**config.mk**
```make
export PLATFORM = asap7
export DESIGN_NAME = pcu_restore_flat
export DESIGN_NICKNAME = d
export VERILOG_FILES = /design/src/rtl/pcu_restore_pkg.sv /design/src/rtl/pcu_restore_if.sv /design/src/rtl/pcu_restore_fsm.sv /design/src/rtl/pcu_restore.sv /design/src/flat_wrapper.sv
export SDC_FILE = /design/constraint.sdc
export NUM_CORES = 1
export LEC_CHECK = 0
export BUFFER_PORTS_ARGS = -buffer_cell BUFx2_ASAP7_75t_R
export CORE_MARGIN = 1
export CORE_UTILIZATION = 50
export CORNER = TC
export DETAILED_ROUTE_END_ITERATION = 16
export PLACE_DENSITY = 0.85
export SLEW_MARGIN = 30
export SYNTH_ARGS = -nofsm -noshare
export SYNTH_HDL_FRONTEND = slang
export SYNTH_HIERARCHICAL = 1
export SYNTH_MINIMUM_KEEP_SIZE = 0
export SYNTH_SLANG_ARGS = --single-unit
```
**constraint.sdc**
```tcl
# times in ps, capacitances in fF
create_clock -name Clk -period 290 [get_ports Clk]
set_input_delay 43.5 -clock Clk [delete_from_list [all_inputs] [get_ports Clk]]
set_output_delay 43.5 -clock Clk [all_outputs]
set_load 1 [all_outputs]
```
**src/rtl/pcu_restore_pkg.sv**
```systemverilog
`default_nettype none
// ----------------------------------------------------------------------------
// Module      : pcu_restore_pkg
// Description : Shared constants for the power restore unit: FSM state
//               encoding and backup-entry field positions. The field layout
//               is shared with the backup side of the power control unit.
// Revision    : 1.0  initial release
// ----------------------------------------------------------------------------
package pcu_restore_pkg;

   // FSM state encoding
   localparam int         STATE_W  = 3;
   localparam logic [2:0] ST_IDLE  = 3'd0;
   localparam logic [2:0] ST_POP   = 3'd1;
   localparam logic [2:0] ST_WRITE = 3'd2;
   localparam logic [2:0] ST_CLEAR = 3'd3;
   localparam logic [2:0] ST_DONE  = 3'd4;

   // Entry layout {data, wrapper address}: the address sits in the low bits
   localparam int ADDR_LSB = 0;
   // Data LSB for the default wrapper count of 10
   localparam int DATA_LSB = ADDR_LSB + $clog2(10);

   // Data LSB for an arbitrary address width
   function automatic int data_lsb(input int log2_k);
      return ADDR_LSB + log2_k;
   endfunction

endpackage
`default_nettype wire

```
**src/rtl/pcu_restore_if.sv**
```systemverilog
`default_nettype none
// ----------------------------------------------------------------------------
// Module      : pcu_restore_if
// Description : Bus bundle between the restore unit, the backup buffer pop
//               port and the IC register wrapper restore ports.
// Revision    : 1.0  initial release
// ----------------------------------------------------------------------------
interface pcu_restore_if #(
   parameter int K = 10,
   parameter int N = 32
);
   localparam int LOG2_K = $clog2(K);

   logic                  IsEmpty_Buffer;
   logic [N+LOG2_K-1:0]   PopVal_Buffer;
   logic                  PopEn_Buffer;
   logic                  Clr_Buffer;
   logic [K-1:0]          Restore_Ens_IC_Reg_Wrapper;
   logic [N-1:0]          Restore_Vin_IC_Reg_Wrapper;

   modport master (
      input  IsEmpty_Buffer,
      input  PopVal_Buffer,
      output PopEn_Buffer,
      output Clr_Buffer,
      output Restore_Ens_IC_Reg_Wrapper,
      output Restore_Vin_IC_Reg_Wrapper
   );

   modport slave (
      output IsEmpty_Buffer,
      output PopVal_Buffer,
      input  PopEn_Buffer,
      input  Clr_Buffer,
      input  Restore_Ens_IC_Reg_Wrapper,
      input  Restore_Vin_IC_Reg_Wrapper
   );
endinterface
`default_nettype wire

```
**src/rtl/pcu_restore_fsm.sv**
```systemverilog
`default_nettype none
// ----------------------------------------------------------------------------
// Module      : pcu_restore_fsm
// Description : Sequencer of the restore unit: state register, next-state
//               logic and state-decoded strobes/status.
// Revision    : 1.0  initial release
// ----------------------------------------------------------------------------
module pcu_restore_fsm
   import pcu_restore_pkg::*;
(
   input  logic               Clk,
   input  logic               Rst,
   input  logic               i_abort,
   input  logic               i_start,
   input  logic               i_empty,
   output logic [STATE_W-1:0] o_state,
   output logic               o_pop_en,
   output logic               o_clr,
   output logic               o_busy,
   output logic               o_done
);

   logic [STATE_W-1:0] r_state;
   logic [STATE_W-1:0] w_next;

   // Next-state decode; power-off abandons the pass from any state
   always_comb begin
      w_next = r_state;
      case (r_state)
         ST_IDLE:  if (i_start) w_next = i_empty ? ST_CLEAR : ST_POP;
         ST_POP:   w_next = ST_WRITE;
         ST_WRITE: w_next = i_empty ? ST_CLEAR : ST_POP;
         ST_CLEAR: w_next = ST_DONE;
         ST_DONE:  if (!i_start) w_next = ST_IDLE;
         default:  w_next = ST_IDLE;
      endcase
      if (i_abort) w_next = ST_IDLE;
   end

   // State register
   always_ff @(posedge Clk) begin
      if (Rst) r_state <= ST_IDLE;
      else     r_state <= w_next;
   end

   assign o_state  = r_state;
   // Pop is suppressed in the cycle an abort or reset arrives so the buffer
   // never advances past an entry that will not be written back
   assign o_pop_en = (r_state == ST_POP) && !i_empty && !i_abort && !Rst;
   assign o_clr    = (r_state == ST_CLEAR);
   assign o_busy   = (r_state == ST_POP) || (r_state == ST_WRITE) || (r_state == ST_CLEAR);
   assign o_done   = (r_state == ST_DONE);

endmodule
`default_nettype wire

```
**src/rtl/pcu_restore.sv**
```systemverilog
`default_nettype none
// ----------------------------------------------------------------------------
// Module      : pcu_restore
// Description : Power restore unit. Drains the backup buffer, decodes each
//               {value, wrapper address} entry and writes the value back into
//               the addressed IC register wrapper with a one-hot enable.
//               Optional macro PCU_RESTORE_ADDR_CHECK_EN: out-of-range
//               addresses are skipped, not counted, and flagged on Err.
// Revision    : 1.0  initial release
// ----------------------------------------------------------------------------
module pcu_restore
   import pcu_restore_pkg::*;
#(
   parameter  int K      = 10,
   parameter  int N      = 32,
   parameter  int DEPTH  = 16,
   localparam int LOG2_K = $clog2(K),
   localparam int C      = $clog2(DEPTH + 1)
)(
   input  logic           Clk,
   input  logic           Rst,
   input  logic           Pwr_off,
   input  logic           Start_Restore,
   pcu_restore_if.master  bus,
   output logic           Busy,
   output logic           Done,
   output logic           Err,
   output logic [C-1:0]   Restored_Cnt
);

   localparam int           c_data_lsb = data_lsb(LOG2_K);
   localparam logic [C-1:0] c_cnt_max  = C'(DEPTH);
   localparam logic [K-1:0] c_one      = K'(1);

   logic [STATE_W-1:0] w_state;
   logic               w_pop_en;
   logic               w_start_pass;
   logic               w_cnt_inc;
   logic [LOG2_K-1:0]  w_entry_addr;
   logic [N-1:0]       w_entry_data;
   logic [K-1:0]       w_entry_dec;

   logic [N-1:0]       r_hold_data;
   logic [K-1:0]       r_ens;
   logic [C-1:0]       r_cnt;

   pcu_restore_fsm u_fsm (
      .Clk      (Clk),
      .Rst      (Rst),
      .i_abort  (Pwr_off),
      .i_start  (Start_Restore),
      .i_empty  (bus.IsEmpty_Buffer),
      .o_state  (w_state),
      .o_pop_en (w_pop_en),
      .o_clr    (bus.Clr_Buffer),
      .o_busy   (Busy),
      .o_done   (Done)
   );

   assign w_entry_addr = bus.PopVal_Buffer[ADDR_LSB +: LOG2_K];
   assign w_entry_data = bus.PopVal_Buffer[c_data_lsb +: N];
   assign w_start_pass = (w_state == ST_IDLE) && Start_Restore;

`ifdef PCU_RESTORE_ADDR_CHECK_EN
   logic [LOG2_K-1:0] r_hold_addr;
   logic              r_err;
   logic              w_entry_oor;
   logic              w_hold_oor;

   assign w_entry_oor = ({1'b0, w_entry_addr} >= (LOG2_K + 1)'(K));
   assign w_hold_oor  = ({1'b0, r_hold_addr}  >= (LOG2_K + 1)'(K));
   assign w_entry_dec = w_entry_oor ? '0 : (c_one << w_entry_addr);
   assign w_cnt_inc   = (w_state == ST_WRITE) && !w_hold_oor;

   // Held address and sticky range error, cleared at the start of each pass
   always_ff @(posedge Clk) begin
      if (Rst || Pwr_off) begin
         r_hold_addr <= '0;
         r_err       <= 1'b0;
      end else begin
         if (w_pop_en) r_hold_addr <= w_entry_addr;
         if (w_start_pass)                       r_err <= 1'b0;
         else if (w_state == ST_WRITE && w_hold_oor) r_err <= 1'b1;
      end
   end

   assign Err = r_err;
`else
   // Out-of-range addresses shift out of the K-bit field and give no enable
   assign w_entry_dec = c_one << w_entry_addr;
   assign w_cnt_inc   = (w_state == ST_WRITE);
   assign Err         = 1'b0;
`endif

   // Hold data and registered one-hot enable; the enable register carries the
   // decoded address so data and enable leave aligned in the WRITE cycle
   always_ff @(posedge Clk) begin
      if (Rst || Pwr_off) begin
         r_hold_data <= '0;
         r_ens       <= '0;
         r_cnt       <= '0;
      end else begin
         r_ens <= w_pop_en ? w_entry_dec : '0;
         if (w_pop_en) r_hold_data <= w_entry_data;
         if (w_start_pass)                        r_cnt <= '0;
         else if (w_cnt_inc && r_cnt != c_cnt_max) r_cnt <= r_cnt + C'(1);
      end
   end

   assign bus.PopEn_Buffer               = w_pop_en;
   assign bus.Restore_Ens_IC_Reg_Wrapper = r_ens;
   assign bus.Restore_Vin_IC_Reg_Wrapper = r_hold_data;
   assign Restored_Cnt                   = r_cnt;

endmodule
`default_nettype wire

```
**src/flat_wrapper.sv**
```systemverilog
// flat-port wrapper written by rule: the top's interface ports become plain ports
module pcu_restore_flat import pcu_restore_pkg::*;
#(
   parameter  int K      = 10,
   parameter  int N      = 32,
   parameter  int DEPTH  = 16,
   localparam int LOG2_K = $clog2(K),
   localparam int C      = $clog2(DEPTH + 1)
)
  (Clk, Rst, Pwr_off, Start_Restore, Busy, Done, Err, Restored_Cnt, bus_IsEmpty_Buffer, bus_PopVal_Buffer, bus_PopEn_Buffer, bus_Clr_Buffer, bus_Restore_Ens_IC_Reg_Wrapper, bus_Restore_Vin_IC_Reg_Wrapper);
  pcu_restore_if #(.K(K), .N(N)) bus_i ();
  input  logic Clk;
  input  logic Rst;
  input  logic Pwr_off;
  input  logic Start_Restore;
  output logic Busy;
  output logic Done;
  output logic Err;
  output logic [C-1:0] Restored_Cnt;
  input wire logic [$bits(bus_i.IsEmpty_Buffer)-1:0] bus_IsEmpty_Buffer;
  input wire logic [$bits(bus_i.PopVal_Buffer)-1:0] bus_PopVal_Buffer;
  output wire logic [$bits(bus_i.PopEn_Buffer)-1:0] bus_PopEn_Buffer;
  output wire logic [$bits(bus_i.Clr_Buffer)-1:0] bus_Clr_Buffer;
  output wire logic [$bits(bus_i.Restore_Ens_IC_Reg_Wrapper)-1:0] bus_Restore_Ens_IC_Reg_Wrapper;
  output wire logic [$bits(bus_i.Restore_Vin_IC_Reg_Wrapper)-1:0] bus_Restore_Vin_IC_Reg_Wrapper;
  assign bus_i.IsEmpty_Buffer = bus_IsEmpty_Buffer;
  assign bus_i.PopVal_Buffer = bus_PopVal_Buffer;
  assign bus_PopEn_Buffer = bus_i.PopEn_Buffer;
  assign bus_Clr_Buffer = bus_i.Clr_Buffer;
  assign bus_Restore_Ens_IC_Reg_Wrapper = bus_i.Restore_Ens_IC_Reg_Wrapper;
  assign bus_Restore_Vin_IC_Reg_Wrapper = bus_i.Restore_Vin_IC_Reg_Wrapper;
  pcu_restore #(.K(K), .N(N), .DEPTH(DEPTH)) u_core (.Clk(Clk), .Rst(Rst), .Pwr_off(Pwr_off), .Start_Restore(Start_Restore), .bus(bus_i), .Busy(Busy), .Done(Done), .Err(Err), .Restored_Cnt(Restored_Cnt));
endmodule
```
**asap7_excerpts/config.mk**
```make
# From asap7/config.mk (excerpt)
# A value set with ?= is a default, which the design's own settings replace.
export DONT_USE_CELLS          = *x1p*_ASAP7* *xp*_ASAP7*
export DONT_USE_CELLS          += SDF* ICG*
export IO_PLACER_H             ?= M4
export IO_PLACER_V             ?= M5
export MIN_ROUTING_LAYER       ?= M2
export MIN_CLK_ROUTING_LAYER   ?= M4
export MAX_ROUTING_LAYER       ?= M7
```
**asap7_excerpts/tech.lef**
```lef
# From asap7/lef/asap7_tech_1x_201209.lef (excerpt)
LAYER M2
  TYPE ROUTING ;
  DIRECTION HORIZONTAL ;
  WIDTH 0.018 ;
  PITCH 0.045 0.036 ;
END M2
LAYER M3
  TYPE ROUTING ;
  DIRECTION VERTICAL ;
  PITCH 0.036 ;
  WIDTH 0.018 ;
END M3
LAYER M4
  TYPE ROUTING ;
  DIRECTION HORIZONTAL ;
  PITCH 0.048 ;
  WIDTH 0.024 ;
END M4
LAYER M5
  TYPE ROUTING ;
  DIRECTION VERTICAL ;
  PITCH 0.048 ;
  WIDTH 0.024 ;
END M5
LAYER M6
  TYPE ROUTING ;
  DIRECTION HORIZONTAL ;
  PITCH 0.064 ;
  WIDTH 0.032 ;
END M6
LAYER M7
  TYPE ROUTING ;
  DIRECTION VERTICAL ;
  PITCH 0.064 ;
  WIDTH 0.032 ;
  TYPE ROUTING ;
  DIRECTION VERTICAL ;
END M7
# From asap7/lef/asap7sc7p5t_28_R_1x_220121a.lef (excerpt)
SITE asap7sc7p5t
  CLASS CORE ;
  SIZE 0.054 BY 0.270 ;
END asap7sc7p5t
```
**asap7_excerpts/setRC.tcl**
```tcl
# From asap7/setRC.tcl (excerpt)
# Resistance in kohm and capacitance in fF, per um of wire. Final timing uses extracted values instead.
set_layer_rc -layer M2 -resistance 4.62311E-02 -capacitance 1.84542E-01
set_layer_rc -layer M3 -resistance 3.63251E-02 -capacitance 1.53955E-01
set_layer_rc -layer M4 -resistance 2.03083E-02 -capacitance 1.89434E-01
set_layer_rc -layer M5 -resistance 1.93005E-02 -capacitance 1.71593E-01
set_layer_rc -layer M6 -resistance 1.18619E-02 -capacitance 1.76146E-01
set_layer_rc -layer M7 -resistance 1.25311E-02 -capacitance 1.47030E-01
set_wire_rc -signal -resistance 3.23151E-02 -capacitance 1.73323E-01
set_wire_rc -clock -resistance 5.13971E-02 -capacitance 1.44549E-01
```
**asap7_excerpts/cells.lib**
```liberty
/* Excerpt of the cell library that the flow read, with its values unchanged. It holds, for a
   selection of cell families, the type with the most instances after synthesis of the first run. It
   also covers part of the worst setup path after layout of the first run. Delay tables are given
   for some arcs of that path. Units and nominal conditions, the same in each file, are given once.
   Other cells, attributes and tables are omitted. */
/* asap7/lib/NLDM/asap7sc7p5t_INVBUF_RVT_TT_nldm_220122.lib.gz */
library (asap7sc7p5t_INVBUF_RVT_TT_nldm_211120) {
  delay_model : table_lookup;
  capacitive_load_unit (1,ff);
  leakage_power_unit : "1pW";
  time_unit : "1ps";
  voltage_unit : "1V";
  nom_temperature : 25;
  nom_voltage : 0.7;
  operating_conditions (PVT_0P7V_25C) {
    process : 1;
    temperature : 25;
    voltage : 0.7;
  }
  lu_table_template (delay_template_7x7_x1) {
    variable_1 : input_net_transition;
    variable_2 : total_output_net_capacitance;
  }
  cell (BUFx6f_ASAP7_75t_R) {
    area : 0.1458;
    pin (Y) {
      direction : output;
      function : "A";
      timing () {
        related_pin : "A";
        timing_sense : positive_unate;
        timing_type : combinational;
        cell_fall (delay_template_7x7_x1) {
          index_1 ("5, 10, 20, 40, 80, 160, 320");
          index_2 ("2.88, 5.76, 11.52, 23.04, 46.08, 92.16, 184.32");
          values ( \
            "15.8558, 18.1043, 21.8641, 28.5753, 41.4033, 66.7055, 117.228", \
            "17.6858, 19.9362, 23.7036, 30.4251, 43.2495, 68.5685, 119.083", \
            "21.2604, 23.4789, 27.2467, 33.9522, 46.7578, 72.028, 122.543", \
            "27.2737, 29.6023, 33.501, 40.2615, 53.0502, 78.4474, 128.971", \
            "35.5785, 38.1133, 42.1747, 49.1103, 61.9839, 87.2891, 137.748", \
            "46.8189, 49.6562, 54.0969, 61.3466, 74.2953, 99.6163, 150.213", \
            "62.2754, 65.5446, 70.569, 78.3292, 91.6669, 116.761, 167" \
          );
        }
      }
    }
    pin (A) {
      direction : input;
      capacitance : 1.20287;
    }
  }
  cell (INVx1_ASAP7_75t_R) {
    area : 0.04374;
    leakage_power () {
      value : 51.1588;
    }
    pin (Y) {
      direction : output;
      function : "!A";
    }
    pin (A) {
      direction : input;
      capacitance : 0.619928;
    }
  }
}
/* asap7/lib/NLDM/asap7sc7p5t_OA_RVT_TT_nldm_211120.lib.gz */
library (asap7sc7p5t_OA_RVT_TT_nldm_211120) {
  cell (OA211x2_ASAP7_75t_R) {
    area : 0.11664;
    leakage_power () {
      value : 158.446;
    }
    pin (Y) {
      direction : output;
      function : "(A1 * B * C) + (A2 * B * C)";
    }
    pin (A1) {
      direction : input;
      capacitance : 0.488092;
    }
    pin (A2) {
      direction : input;
      capacitance : 0.516908;
    }
    pin (B) {
      direction : input;
      capacitance : 0.393812;
    }
    pin (C) {
      direction : input;
      capacitance : 0.404454;
    }
  }
}
/* asap7/lib/NLDM/asap7sc7p5t_SEQ_RVT_TT_nldm_220123.lib */
library (asap7sc7p5t_SEQ_RVT_TT_nldm_220123) {
  lu_table_template (delay_template_7x7) {
    variable_1 : input_net_transition;
    variable_2 : total_output_net_capacitance;
  }
  cell (DFFHQNx1_ASAP7_75t_R) {
    area : 0.2916;
    leakage_power () {
      value : 229.737;
    }
    pin (QN) {
      direction : output;
      function : "IQN";
      timing () {
        related_pin : "CLK";
        timing_sense : non_unate;
        timing_type : rising_edge;
        cell_fall (delay_template_7x7) {
          index_1 ("5, 10, 20, 40, 80, 160, 320");
          index_2 ("0.72, 1.44, 2.88, 5.76, 11.52, 23.04, 46.08");
          values ( \
            "45.3965, 50.6291, 58.9449, 71.3712, 92.0028, 130.155, 205.035", \
            "47.1353, 52.3665, 60.6831, 73.1098, 93.7363, 131.906, 206.78", \
            "50.4067, 55.6394, 63.9543, 76.3841, 97.0178, 135.181, 210.049", \
            "56.0443, 61.2689, 69.5821, 82.014, 102.663, 140.816, 215.688", \
            "63.7522, 69.0054, 77.3232, 89.7627, 110.403, 148.556, 223.446", \
            "74.2208, 79.4393, 87.7537, 100.194, 120.85, 159.017, 233.905", \
            "88.24, 93.4425, 101.744, 114.199, 134.848, 173.039, 247.907" \
          );
        }
      }
    }
    pin (CLK) {
      direction : input;
      capacitance : 0.474736;
    }
    pin (D) {
      direction : input;
      capacitance : 0.558822;
    }
    ff (IQN,IQNN) {
      clocked_on : "CLK";
      next_state : "!D";
    }
  }
}
/* asap7/lib/NLDM/asap7sc7p5t_SIMPLE_RVT_TT_nldm_211120.lib.gz */
library (asap7sc7p5t_SIMPLE_RVT_TT_nldm_211120) {
  lu_table_template (delay_template_7x7_x1) {
    variable_1 : input_net_transition;
    variable_2 : total_output_net_capacitance;
  }
  cell (AND2x2_ASAP7_75t_R) {
    area : 0.08748;
    pin (Y) {
      direction : output;
      function : "(A * B)";
      timing () {
        related_pin : "A";
        timing_sense : positive_unate;
        timing_type : combinational;
        cell_fall (delay_template_7x7_x1) {
          index_1 ("5, 10, 20, 40, 80, 160, 320");
          index_2 ("1.44, 2.88, 5.76, 11.52, 23.04, 46.08, 92.16");
          values ( \
            "19.9919, 23.1239, 28.4419, 38.1415, 57.0317, 94.551, 169.473", \
            "21.725, 24.9537, 30.1952, 40.002, 58.8645, 96.4032, 171.287", \
            "25.4196, 28.5315, 33.8085, 43.554, 62.4467, 99.9708, 174.893", \
            "32.0602, 35.2617, 40.5906, 50.3558, 69.2527, 106.786, 181.715", \
            "42.0096, 45.4473, 51.0381, 60.9304, 79.8153, 117.313, 192.227", \
            "56.0245, 59.8294, 65.762, 75.786, 94.7709, 132.358, 207.182", \
            "75.3548, 79.7091, 86.2756, 96.7841, 115.751, 153.2, 228.1" \
          );
        }
      }
    }
    pin (A) {
      direction : input;
      capacitance : 0.483326;
    }
    pin (B) {
      direction : input;
      capacitance : 0.526322;
    }
  }
  cell (NAND2x1_ASAP7_75t_R) {
    area : 0.08748;
    leakage_power () {
      value : 91.2355;
    }
    pin (Y) {
      direction : output;
      function : "(!A) + (!B)";
    }
    pin (A) {
      direction : input;
      capacitance : 0.990183;
    }
    pin (B) {
      direction : input;
      capacitance : 0.990331;
    }
  }
}
```
Use of the excerpt's cells after synthesis of the first run
Instances and area: INVx1 (count 85, total area 3.718 um^2); DFFHQNx1 (count 50, total area 14.580 um^2); OA211x2 (count 34, total area 3.966 um^2); NAND2x1 (count 32, total area 2.799 um^2); AND2x2 (count 4, total area 0.350 um^2); BUFx6f (count 2, total area 0.292 um^2); types not in the excerpt (22) (count 60, total area 6.153 um^2); total (count 267, total area 31.857 um^2).

Slew, load and delay along the final worst setup path of the first run
Extracted parasitics: loads include the wires, and delays are computed at the effective capacitance, not at the whole load.

Kind: reg2out. Launch clock arrival: 56.6 ps.

Arcs: DFFHQNx1 (arc CLK to QN, transitions rise to fall, wire delay to the input 0.0 ps, input transition 45.1 ps, load 4.22 fF, arc delay 76.1 ps, output arrival 132.6 ps); AND2x2 (arc A to Y, transitions fall to fall, wire delay to the input 0.5 ps, input transition 45.6 ps, load 1.63 fF, arc delay 33.8 ps, output arrival 166.9 ps); AND3x4 (arc C to Y, transitions fall to fall, wire delay to the input 0.1 ps, input transition 11.6 ps, load 4.17 fF, arc delay 31.2 ps, output arrival 198.2 ps); BUFx6f (arc A to Y, transitions fall to fall, wire delay to the input 0.2 ps, input transition 14.5 ps, load 1.60 fF, arc delay 18.3 ps, output arrival 216.7 ps); BUFx2 (arc A to Y, transitions fall to fall, wire delay to the input 0.1 ps, input transition 6.5 ps, load 1.31 fF, arc delay 18.6 ps, output arrival 235.5 ps).

Arrival time: 235.7 ps. Required time: 246.5 ps. Path slack: 10.8 ps.

==> results of run 1 <==
## layout make-up
class                   instances  area, um^2  share of cell area (%)
multi-input cells             114        12.2                    30.1
clock buffers                   6       0.481                    1.18
repair buffers                101        7.55                    18.5
inverters                      89        3.99                    9.81
tie cells                       1      0.0437                   0.107
well taps                      58        1.69                    4.15
flip-flops and latches         50        14.6                    35.8
clock inverters                 2       0.146                   0.358
## flip-flops by register name, indices dropped and copies added, names as in the netlist
name                                   cells
u_core/Restored_Cnt                        5
u_core/bus.Restore_Vin_IC_Reg_Wrapper     32
u_core/u_fsm/o_state                       3
u_core/bus.Restore_Ens_IC_Reg_Wrapper     10
## synth_stat cells
library cell | number | area share, %
AND2x2 | 4 | 1.1
BUFx2 | 10 | 2.3
INVx1 | 85 | 12
AO21x1 | 1 | 0.27
OR5x1 | 2 | 0.73
BUFx3 | 1 | 0.27
BUFx6f | 2 | 0.92
AND3x2 | 1 | 0.32
DFFHQNx1 | 50 | 46
NAND2x1 | 32 | 8.8
AO31x2 | 3 | 2.2
AND3x1 | 12 | 3.3
INVx3 | 1 | 0.23
NOR3x1 | 1 | 0.50
OA21x2 | 4 | 1.3
INVx2 | 2 | 0.37
TIELOx1 | 1 | 0.14
OA211x2 | 34 | 12
AND3x4 | 1 | 0.64
OR4x1 | 2 | 0.64
OR2x2 | 1 | 0.27
AND5x1 | 1 | 0.37
AND4x2 | 1 | 0.37
OR3x1 | 2 | 0.55
OA31x2 | 2 | 1.4
AND4x1 | 4 | 1.3
NOR2x1 | 6 | 1.6
INVx4 | 1 | 0.27
## metal layers
layer  share of wire [%]  track usage, %
M2                    37            15.6
M3                    45            14.3
M4                   9.5            2.63
M5                   7.6            4.28
M6                     0               0
M7                     0               0
## what timing repair did
item	CTS	global route
endpoints found under the setup margin	1	1
endpoints found under the hold margin	2	0
gates resized for setup	1	1
setup buffers	2	1
hold buffers	1	0
pin swaps	0	0
## power by group
part	leakage, nW	switching, mW	internal (mW)
registers	10.9	0.000821	0.203
logic	27.8	0.0150	0.0138
clock network	0.631	0.0647	0.0269
## per-stage QoR
step | util [%] | setup WS (ps)
after CTS | 65.2 | 2.33
final | 65.5 | 10.8
after global placement | 63.8 | 29.8
after floorplan | - | 32.6
after global routing | 65.5 | 3.50
after detailed placement | 63.8 | 25.8
## worst paths after layout
check                           depth (start not counted)                                                endpoint                                                   start  slack, ps
worst max-delay path                                    4                                        bus_PopEn_Buffer                    u_core/u_fsm/o_state[1]$_SDFFE_PP0P_         11
worst min-delay path                                    2     u_core/bus.Restore_Ens_IC_Reg_Wrapper[6]$_SDFF_PP0_                                    bus_PopVal_Buffer[1]          2
worst max register to register                          7   u_core/bus.Restore_Vin_IC_Reg_Wrapper[2]$_SDFFE_PP0P_                    u_core/u_fsm/o_state[1]$_SDFFE_PP0P_         12
worst min register to register                          2  u_core/bus.Restore_Vin_IC_Reg_Wrapper[16]$_SDFFE_PP0P_  u_core/bus.Restore_Vin_IC_Reg_Wrapper[16]$_SDFFE_PP0P_         75
## kinds of logic after synthesis
group / share of synthesized area (%)
buffers and inverters: 16.0
and+or+nand+nor: 20.5
DFF: 45.8
AOI/OAI and AO/OA: 17.6
other: 0.137
==> out/results.ini, run 1 <==
[yosys]
synth_area_um2 = 31.9
avgSynthCellArea_um2 = 0.119
synth_cell_type_count = 28
yosys_warnings = 34
synth-seq-cells = 50
syn_inst = 267
synth-seq-area-share_pct = 45.8
syn_nets = 308

[placed_design]
port_buffers = 91
dp_hpwl_um = 477
place_area_um2 = 39.7
post-place-cells = 409
place.gp.congestion = 0.549

[sta]
finalMaxSlewViolations = 0
hold_slack_ps = 2.13
hold_violations = 0
rsz0062_at_grt = no
worst_slew_margin_rel_pct = 73.7
tightestPinTransition_ps = 84.3
finalSetupViolations = 0
finalCritPeriodShare_pct = 96.3
tns_ps = 0
period_needed_ps = 279
fmax_mhz = 3580
skew_ps = 5.78

[critical_path]
endpoint_kind = output pin
path_cells = AND2x2 -> AND3x4 -> BUFx6f -> BUFx2
critPathKind = reg -> out
cpMaxStageDelayCell = DFFHQNx1
critical_path.top_delay_family = flip-flops
slowest_delay_ps = 76
critPathArrivalTime_ps = 236
startpoint_type = flip-flop
cp.required_ps = 247
critPathBufInv = 2
worstPathMaxFanout = 5

[finish]
final_common_cell = BUFx2
nFillCells = 349
final_cell_mix = 97 x BUFx2, 85 x INVx1, 50 x DFFHQNx1
syn_to_final_growth_pct = 27.9
nets = 403
final_cells = 421
num_antenna_cells = 0
stdcell_area_um2 = 40.7
final_layout_size_suffix_gt1_share_pct = 45.5

[routing]
drtAntennaViolNets = 0
firstDrtPassIters = 4
wl_m2_um = 225
vias = 2410
wire_per_inst_um = 1.43
drt_iter0_drc = 48
routed-wl-m3_um = 274
drc_errors = 0
dr_wl_m4_um = 57
routed_wl_um = 603
viasPerCell = 5.72

[clocking]
cts-root-buf = BUFx2
clk_pin_slew_ps = 45
clock_sinks = 50
tritoncts = done
clk_path_buf_depth = 2
htree_levels = 2
cts_buffers = 5
clk_latency_ps = 57

[floorplan]
start_util_pct = 51.3
row_count = 29
coreArea_um2 = 62.2
die_w_um = 9.98
dieHeight_um = 9.98
die_area_um2 = 99.6
ioPinCount = 93

[global_route]
grt.total_usage_pct = 7.48
grt_pass1_vias = 2321
grt_pass1_wl_um = 967
grt_overflow_total = 0
grt_max_degree = 24

[power_and_ir_drop]
irDropWorstVdd_v = 0.00251
leakage_nw = 39.4
finalPower_mw = 0.325
powerDensity_mw_per_mm2 = 7970

[status]
status = finished clean

[job]
drv_cap = 0

[hold_path]
hold_class = in -> reg

No activity file was read; power rests on OpenSTA's default activity.
==> run 2, diff against run 1 <==
Settings changed: SYNTH_HIERARCHICAL 1 to not set, SYNTH_MINIMUM_KEEP_SIZE 0 to not set.
==> out/results.ini, run 2 <==
[yosys]
synth_comb_area_leader = simple AND/OR/NAND/NOR gates
yosys_warnings = 1  ; -97%
synthTopCellsByArea = DFFHQNx1 48%, OA211x2 12%, NAND2x1 10%, INVx1 7.8%, BUFx6f 2.9%
synth_cell_type_count = 27  ; -3.6%
syn_inst = 228  ; -15%
avgSynthCellArea_um2 = 0.133  ; +11%
synth_fa_ha_area_share_pct = 0  ; unchanged
synth_area_um2 = 30.3  ; -5.0%
synthDominantCellAreaShare_pct = 48.2  ; +2.4 points
synth-xor-area-share_pct = 0.578  ; +0.58 points
synth-seq-cells = 50  ; unchanged
synth_top_area_cell = DFFHQNx1
yosysMostFrequentCell = INVx1
synth-compound-area-share_pct = 14.8  ; -2.8 points
synthTopCellsByCount = 54 x INVx1, 50 x DFFHQNx1, 35 x NAND2x1, 32 x OA211x2, 8 x AND4x1
ys_async_sr_fraction_pct = 0  ; unchanged
synth_flop_cell = DFFHQNx1
syn_nets = 269  ; -13%
synth-simple-area-share_pct = 21.7  ; +1.2 points
synth-seq-area-share_pct = 48.2  ; +2.4 points

[floorplan]
start_util_pct = 51.8  ; +0.59 points
die_area_um2 = 95.6  ; -4.0%
die_w_um = 9.78  ; -2.0%
row_count = 28  ; -3.4%
coreArea_um2 = 58.4  ; -6.1%
ioPinCount = 93  ; unchanged
dieHeight_um = 9.78  ; -2.0%

[critical_path]
cp.required_ps = 247  ; about the same
worstPathMaxFanout = 9  ; +4
endpoint_kind = output pin
startpoint = u_core.u_fsm.o_state[0]$_SDFFE_PP0P_
startpoint_type = flip-flop
r2r_start = u_core.u_fsm.o_state[2]$_SDFFE_PP0P_
critPathKind = reg -> out
rr_worst_depth = 6  ; -1
critPathArrivalTime_ps = 229  ; -6 ps

[routing]
viasPerCell = 5.76  ; +0.70%
firstDrtPassIters = 3  ; -1
drt_iter0_drc = 22  ; -54%
wire_per_inst_um = 1.48  ; +3.2%
routed_wl_um = 559  ; -7.3%
drc_errors = 0  ; unchanged
drtAntennaViolNets = 0  ; unchanged
vias = 2179  ; -9.6%

[global_route]
grt_pass1_wl_um = 913  ; -5.6%
grt_overflow_total = 0  ; unchanged
use_m4_pct = 2.76  ; +0.14 points
grt_max_degree = 45  ; +88%
grt_pass1_vias = 2159  ; -7.0%
top_usage_layer = M2
grt.total_usage_pct = 7.17  ; -0.31 points
m2_usage_pct = 14.2  ; -1.4 points
m3_usage_pct = 14.1  ; -0.17 points

[finish]
nets = 362  ; -10%
num_antenna_cells = 0  ; unchanged
syn_to_final_growth_pct = 25.2
stdcell_area_um2 = 37.9  ; -6.9%
final_cell_mix = 99 x BUFx2, 54 x INVx1, 50 x DFFHQNx1
final_common_cell = BUFx2
final_layout_size_suffix_gt1_share_pct = 47.5  ; +2.1 points
largest_reg_flops = 32  ; unchanged

[clocking]
htree_levels = 2  ; unchanged
clock_sinks = 50  ; unchanged
cts_buffers = 5  ; unchanged
tritoncts = done
clk_path_buf_depth = 2  ; unchanged
cts-root-buf = BUFx2
clk_pin_slew_ps = 43  ; -2 ps
clk_latency_ps = 56  ; about the same

[sta]
finalCritPeriodShare_pct = 94.1  ; -2.1 points
rsz0062_at_grt = no
worst_slew_margin_rel_pct = 76.2  ; +2.5 points
tns_ps = 0  ; unchanged
fmax_mhz = 3660  ; +2.3%
tightestPinTransition_ps = 76.3  ; -7.96 ps
finalMaxSlewViolations = 0  ; unchanged
hold_violations = 0  ; unchanged
skew_ps = 5.35  ; -0.429 ps
finalSetupViolations = 0  ; unchanged
period_needed_ps = 273  ; -6.19 ps

[placed_design]
dp_hpwl_um = 433  ; -9.1%
place.gp.congestion = 0.507  ; -7.7%
port_buffers = 91  ; unchanged
place_area_um2 = 37.1  ; -6.5%

[hold_path]
hold_start = bus_PopVal_Buffer[1]
hold_class = in -> reg
hold-path-cell-count = 2  ; unchanged

[power_and_ir_drop]
powerDensity_mw_per_mm2 = 8630  ; +8.3%
irDropWorstVdd_v = 0.00219  ; -13%
leakage_nw = 36.7  ; -6.9%

[status]
status = finished clean

[job]
drv_cap = 0  ; unchanged

## run 2: final cells by class
class                   count  area [um^2]
multi-input cells         109         11.2
fillers                   325         20.5
inverters                  55         2.46
tie cells                   1       0.0437
clock inverters             1       0.0729
clock buffers               7        0.510
well taps                  56         1.63
repair buffers             99         7.38
flip-flops and latches     50         14.6
## run 2: cell families after synthesis
group,Yosys count
flops,50
other cells,1
simple gates,69
xor+xnor,1
buf+inv,68
compound gates,39
## run 2: routing by layer
metal | vias up | wire length (um)
M3 | 127 | 262
M6 | 0 | 0
M2 | 1086 | 199
M7 | - | 0
M1 | 909 | -
M4 | 57 | 52
M5 | 0 | 44
## run 2: where the power goes
group | switching [mW] | internal, mW | leakage, nW | total, mW
logic | 0.0152 | 0.0164 | 25.1 | 0.0316
clock network | 0.0627 | 0.0259 | 0.554 | 0.0886
registers | 0.00169 | 0.205 | 11.0 | 0.207
total | 0.0796 | 0.248 | 36.7 | 0.327
## run 2: path summary, 6_finish.rpt
path                                                                          endpoint  slack (ps)
worst max-delay path                                                  bus_PopEn_Buffer          17
worst min-delay path               u_core.bus.Restore_Ens_IC_Reg_Wrapper[6]$_SDFF_PP0_           2
worst max register to register  u_core.bus.Restore_Vin_IC_Reg_Wrapper[16]$_SDFFE_PP0P_          40
worst min register to register                     u_core.Restored_Cnt[4]$_SDFFE_PP0P_          69
## run 2: per-stage QoR
stage / utilization [%] / instances / setup WS (ps) / hold slack [ps] / power, mW
2_1_floorplan: - / 228 / 59.2 / 45.4 / 0.236
3_3_place_gp: 63.5 / 367 / 59.8 / 69.1 / 0.247
3_5_place_dp: 63.5 / 367 / 57.2 / 69.2 / 0.248
4_1_cts: 64.5 / 375 / 4.13 / 0.338 / 0.328
5_1_grt: 64.9 / 378 / 9.25 / -0.0385 / 0.334
6_report: 64.9 / 378 / 17.0 / 1.99 / 0.327
## run 2: repair_timing
action                                  in CTS  in global routing
hold buffers                                 0                  1
gates resized for setup                      0                  0
endpoints found under the hold margin        0                  1
setup buffers                                0                  2
endpoints found under the setup margin       0                  1
## run 2: critical path: stages, from the launching register on
cell	delay, ps
DFFHQNx1	67
INVx1	29
AND5x2	50
BUFx2	26
==> run 3, diff against run 2 <==
Settings changed: REMOVE_ABC_BUFFERS set to 1.
==> out/results.ini, run 3 (synthesized netlist as in run 2, its figures left out) <==
[sta]
finalCritPeriodShare_pct = 93.0  ; -1.1 points
hold_violations = 0  ; unchanged
period_needed_ps = 270  ; -3.16 ps
setup_slack_ps = 20.2  ; +3.16 ps
worst_slew_margin_rel_pct = 68.1  ; -8.1 points
fmax_mhz = 3710  ; +1.2%
finalSetupViolations = 0  ; unchanged
finalMaxSlewViolations = 0  ; unchanged
skew_ps = 4.48  ; -0.869 ps
rsz0062_at_grt = no
tightestPinTransition_ps = 102  ; +25.9 ps

[critical_path]
cp.required_ps = 247  ; about the same
slowest_delay_ps = 62  ; -5 ps
endpoint_kind = output pin
critPathBufInv = 2  ; unchanged
critical_path.top_delay_family = flip-flops
startpoint_type = flip-flop
path_cells = BUFx3 -> AND5x2 -> BUFx2
critPathKind = reg -> out
cpMaxStageDelayCell = DFFHQNx1
critPathArrivalTime_ps = 226  ; -3 ps
worstPathMaxFanout = 9  ; unchanged

[routing]
vias = 2146  ; -1.5%
firstDrtPassIters = 2  ; -1
drc_errors = 0  ; unchanged
viasPerCell = 5.66  ; -1.8%
wl_m2_um = 201  ; +1.0%
routed-wl-m3_um = 257  ; -1.9%
routed_wl_um = 562  ; +0.54%
drt_iter0_drc = 42  ; +91%
drtAntennaViolNets = 0  ; unchanged
dr_wl_m4_um = 48  ; -7.7%
wire_per_inst_um = 1.48  ; +0.27%

[finish]
syn_to_final_growth_pct = 26.4
final_common_cell = BUFx2
final_cell_mix = 99 x BUFx2, 54 x INVx1, 50 x DFFHQNx1
num_antenna_cells = 0  ; unchanged
nFillCells = 323  ; -0.62%
ff_latch_area_um2 = 14.6  ; unchanged
final_cells = 379  ; +0.26%
fin_util_pct = 65.5  ; +0.60 points
largest_reg_flops = 32  ; unchanged
nets = 363  ; +0.28%
multi_input_area_um2 = 11.2  ; unchanged
final_layout_size_suffix_gt1_share_pct = 47.7  ; +0.16 points

[clocking]
cts.repair.resized = 0  ; unchanged
clk_latency_ps = 56  ; about the same
cts_buffers = 5  ; unchanged
tritoncts = done
clk_pin_slew_ps = 48  ; +5 ps
htree_levels = 2  ; unchanged
cts-root-buf = BUFx2
clock_sinks = 50  ; unchanged
clk_path_buf_depth = 2  ; unchanged

[floorplan]
start_util_pct = 51.8  ; unchanged
die_w_um = 9.78  ; unchanged
ioPinCount = 93  ; unchanged
row_count = 28  ; unchanged
coreArea_um2 = 58.4  ; unchanged
die_area_um2 = 95.6  ; unchanged
dieHeight_um = 9.78  ; unchanged

[status]
status = finished clean

[power_and_ir_drop]
internal-power_mw = 0.250  ; +0.99%
p_comb_share_pct = 9.5  ; about the same
switching_power_mw = 0.0843  ; +6.0%
p_seq_share_pct = 61.9  ; -1.4 points
irDropWorstVdd_v = 0.00243  ; +11%
switching_share_pct = 25.2  ; +0.90 points
finalPower_mw = 0.335  ; +2.2%
powerDensity_mw_per_mm2 = 8740  ; +1.3%
leakage_nw = 36.8  ; +0.25%
clock_power_share_pct = 28.6  ; +1.5 points

[placed_design]
post-place-ws_ps = 47.5  ; -9.73 ps
dp_hpwl_um = 433  ; -0.18%
post-place-cells = 366  ; -0.27%
port_buffers = 91  ; unchanged
place.gp.congestion = 0.516  ; +1.8%

[global_route]
grt_pass1_wl_um = 874  ; -4.3%
grt_overflow_total = 0  ; unchanged
grt_pass1_vias = 2041  ; -5.5%
grt_max_degree = 65  ; +44%
grt.total_usage_pct = 7.07  ; -0.11 points

[job]
drv_cap = 0  ; unchanged

[hold_path]
hold_class = in -> reg

==> run 3: cell count changes in the layout (fill, tap and decap cells not counted), sizes merged <==
cell     change
CKINVDC      +1
==> run 3: layer usage <==
layer	track usage [%]	vias up	share of wire (%)
M7	0	-	0
M5	5.28	0	9.6
M1	-	911	-
M2	14.1	1043	36
M6	0	0	0
M4	2.76	56	8.5
M3	12.9	136	46
==> run 3: final timing paths <==
check	start	end	slack, ps	depth (start not counted)
worst max-delay path	u_core.u_fsm.o_state[2]$_SDFFE_PP0P_	bus_PopEn_Buffer	20	3
worst min register to register	u_core.Restored_Cnt[1]$_SDFFE_PP0P_	u_core.Restored_Cnt[1]$_SDFFE_PP0P_	68	1
worst max register to register	u_core.u_fsm.o_state[2]$_SDFFE_PP0P_	u_core.bus.Restore_Vin_IC_Reg_Wrapper[18]$_SDFFE_PP0P_	35	6
worst min-delay path	bus_PopVal_Buffer[4]	u_core.bus.Restore_Vin_IC_Reg_Wrapper[0]$_SDFFE_PP0P_	8	2
==> run 3: per-stage QoR <==
step	hold WS [ps]	TNS, ps	cell area (um^2)
final	7.67	0	38.3
after global routing	2.30	0	38.3
after CTS	0.639	0	37.9
after detailed placement	69.2	0	37.0
after global placement	68.6	0	37.0
after floorplan	45.4	-3246	28.3
==> run 3: power groups by stage <==
stage | clock network, mW | registers (mW) | logic (mW)
finish | 0.0955 | 0.207 | 0.0319
global route | 0.103 | 0.207 | 0.0335
CTS | 0.0964 | 0.207 | 0.0311
detailed placement | 0 | 0.217 | 0.0307
global placement | 0 | 0.217 | 0.0303
floorplan | 0 | 0.217 | 0.0162
==> run 3: what timing repair did <==
action | 4_1_cts | 5_1_grt
endpoints found under the setup margin | 0 | 1
hold buffers | 1 | 2
hold endpoints to repair | 4 | 3
setup buffers | 0 | 2
==> run 3: cell type report <==
type | instances | area share (%)
clock buffer | 6 | 1.26
clock inverter | 2 | 1.03
inverter | 55 | 6.44
multi-input combinational | 109 | 29.3
sequential | 50 | 38.1
tap | 56 | 4.27
tie | 1 | 0.114
timing repair buffer | 100 | 19.4
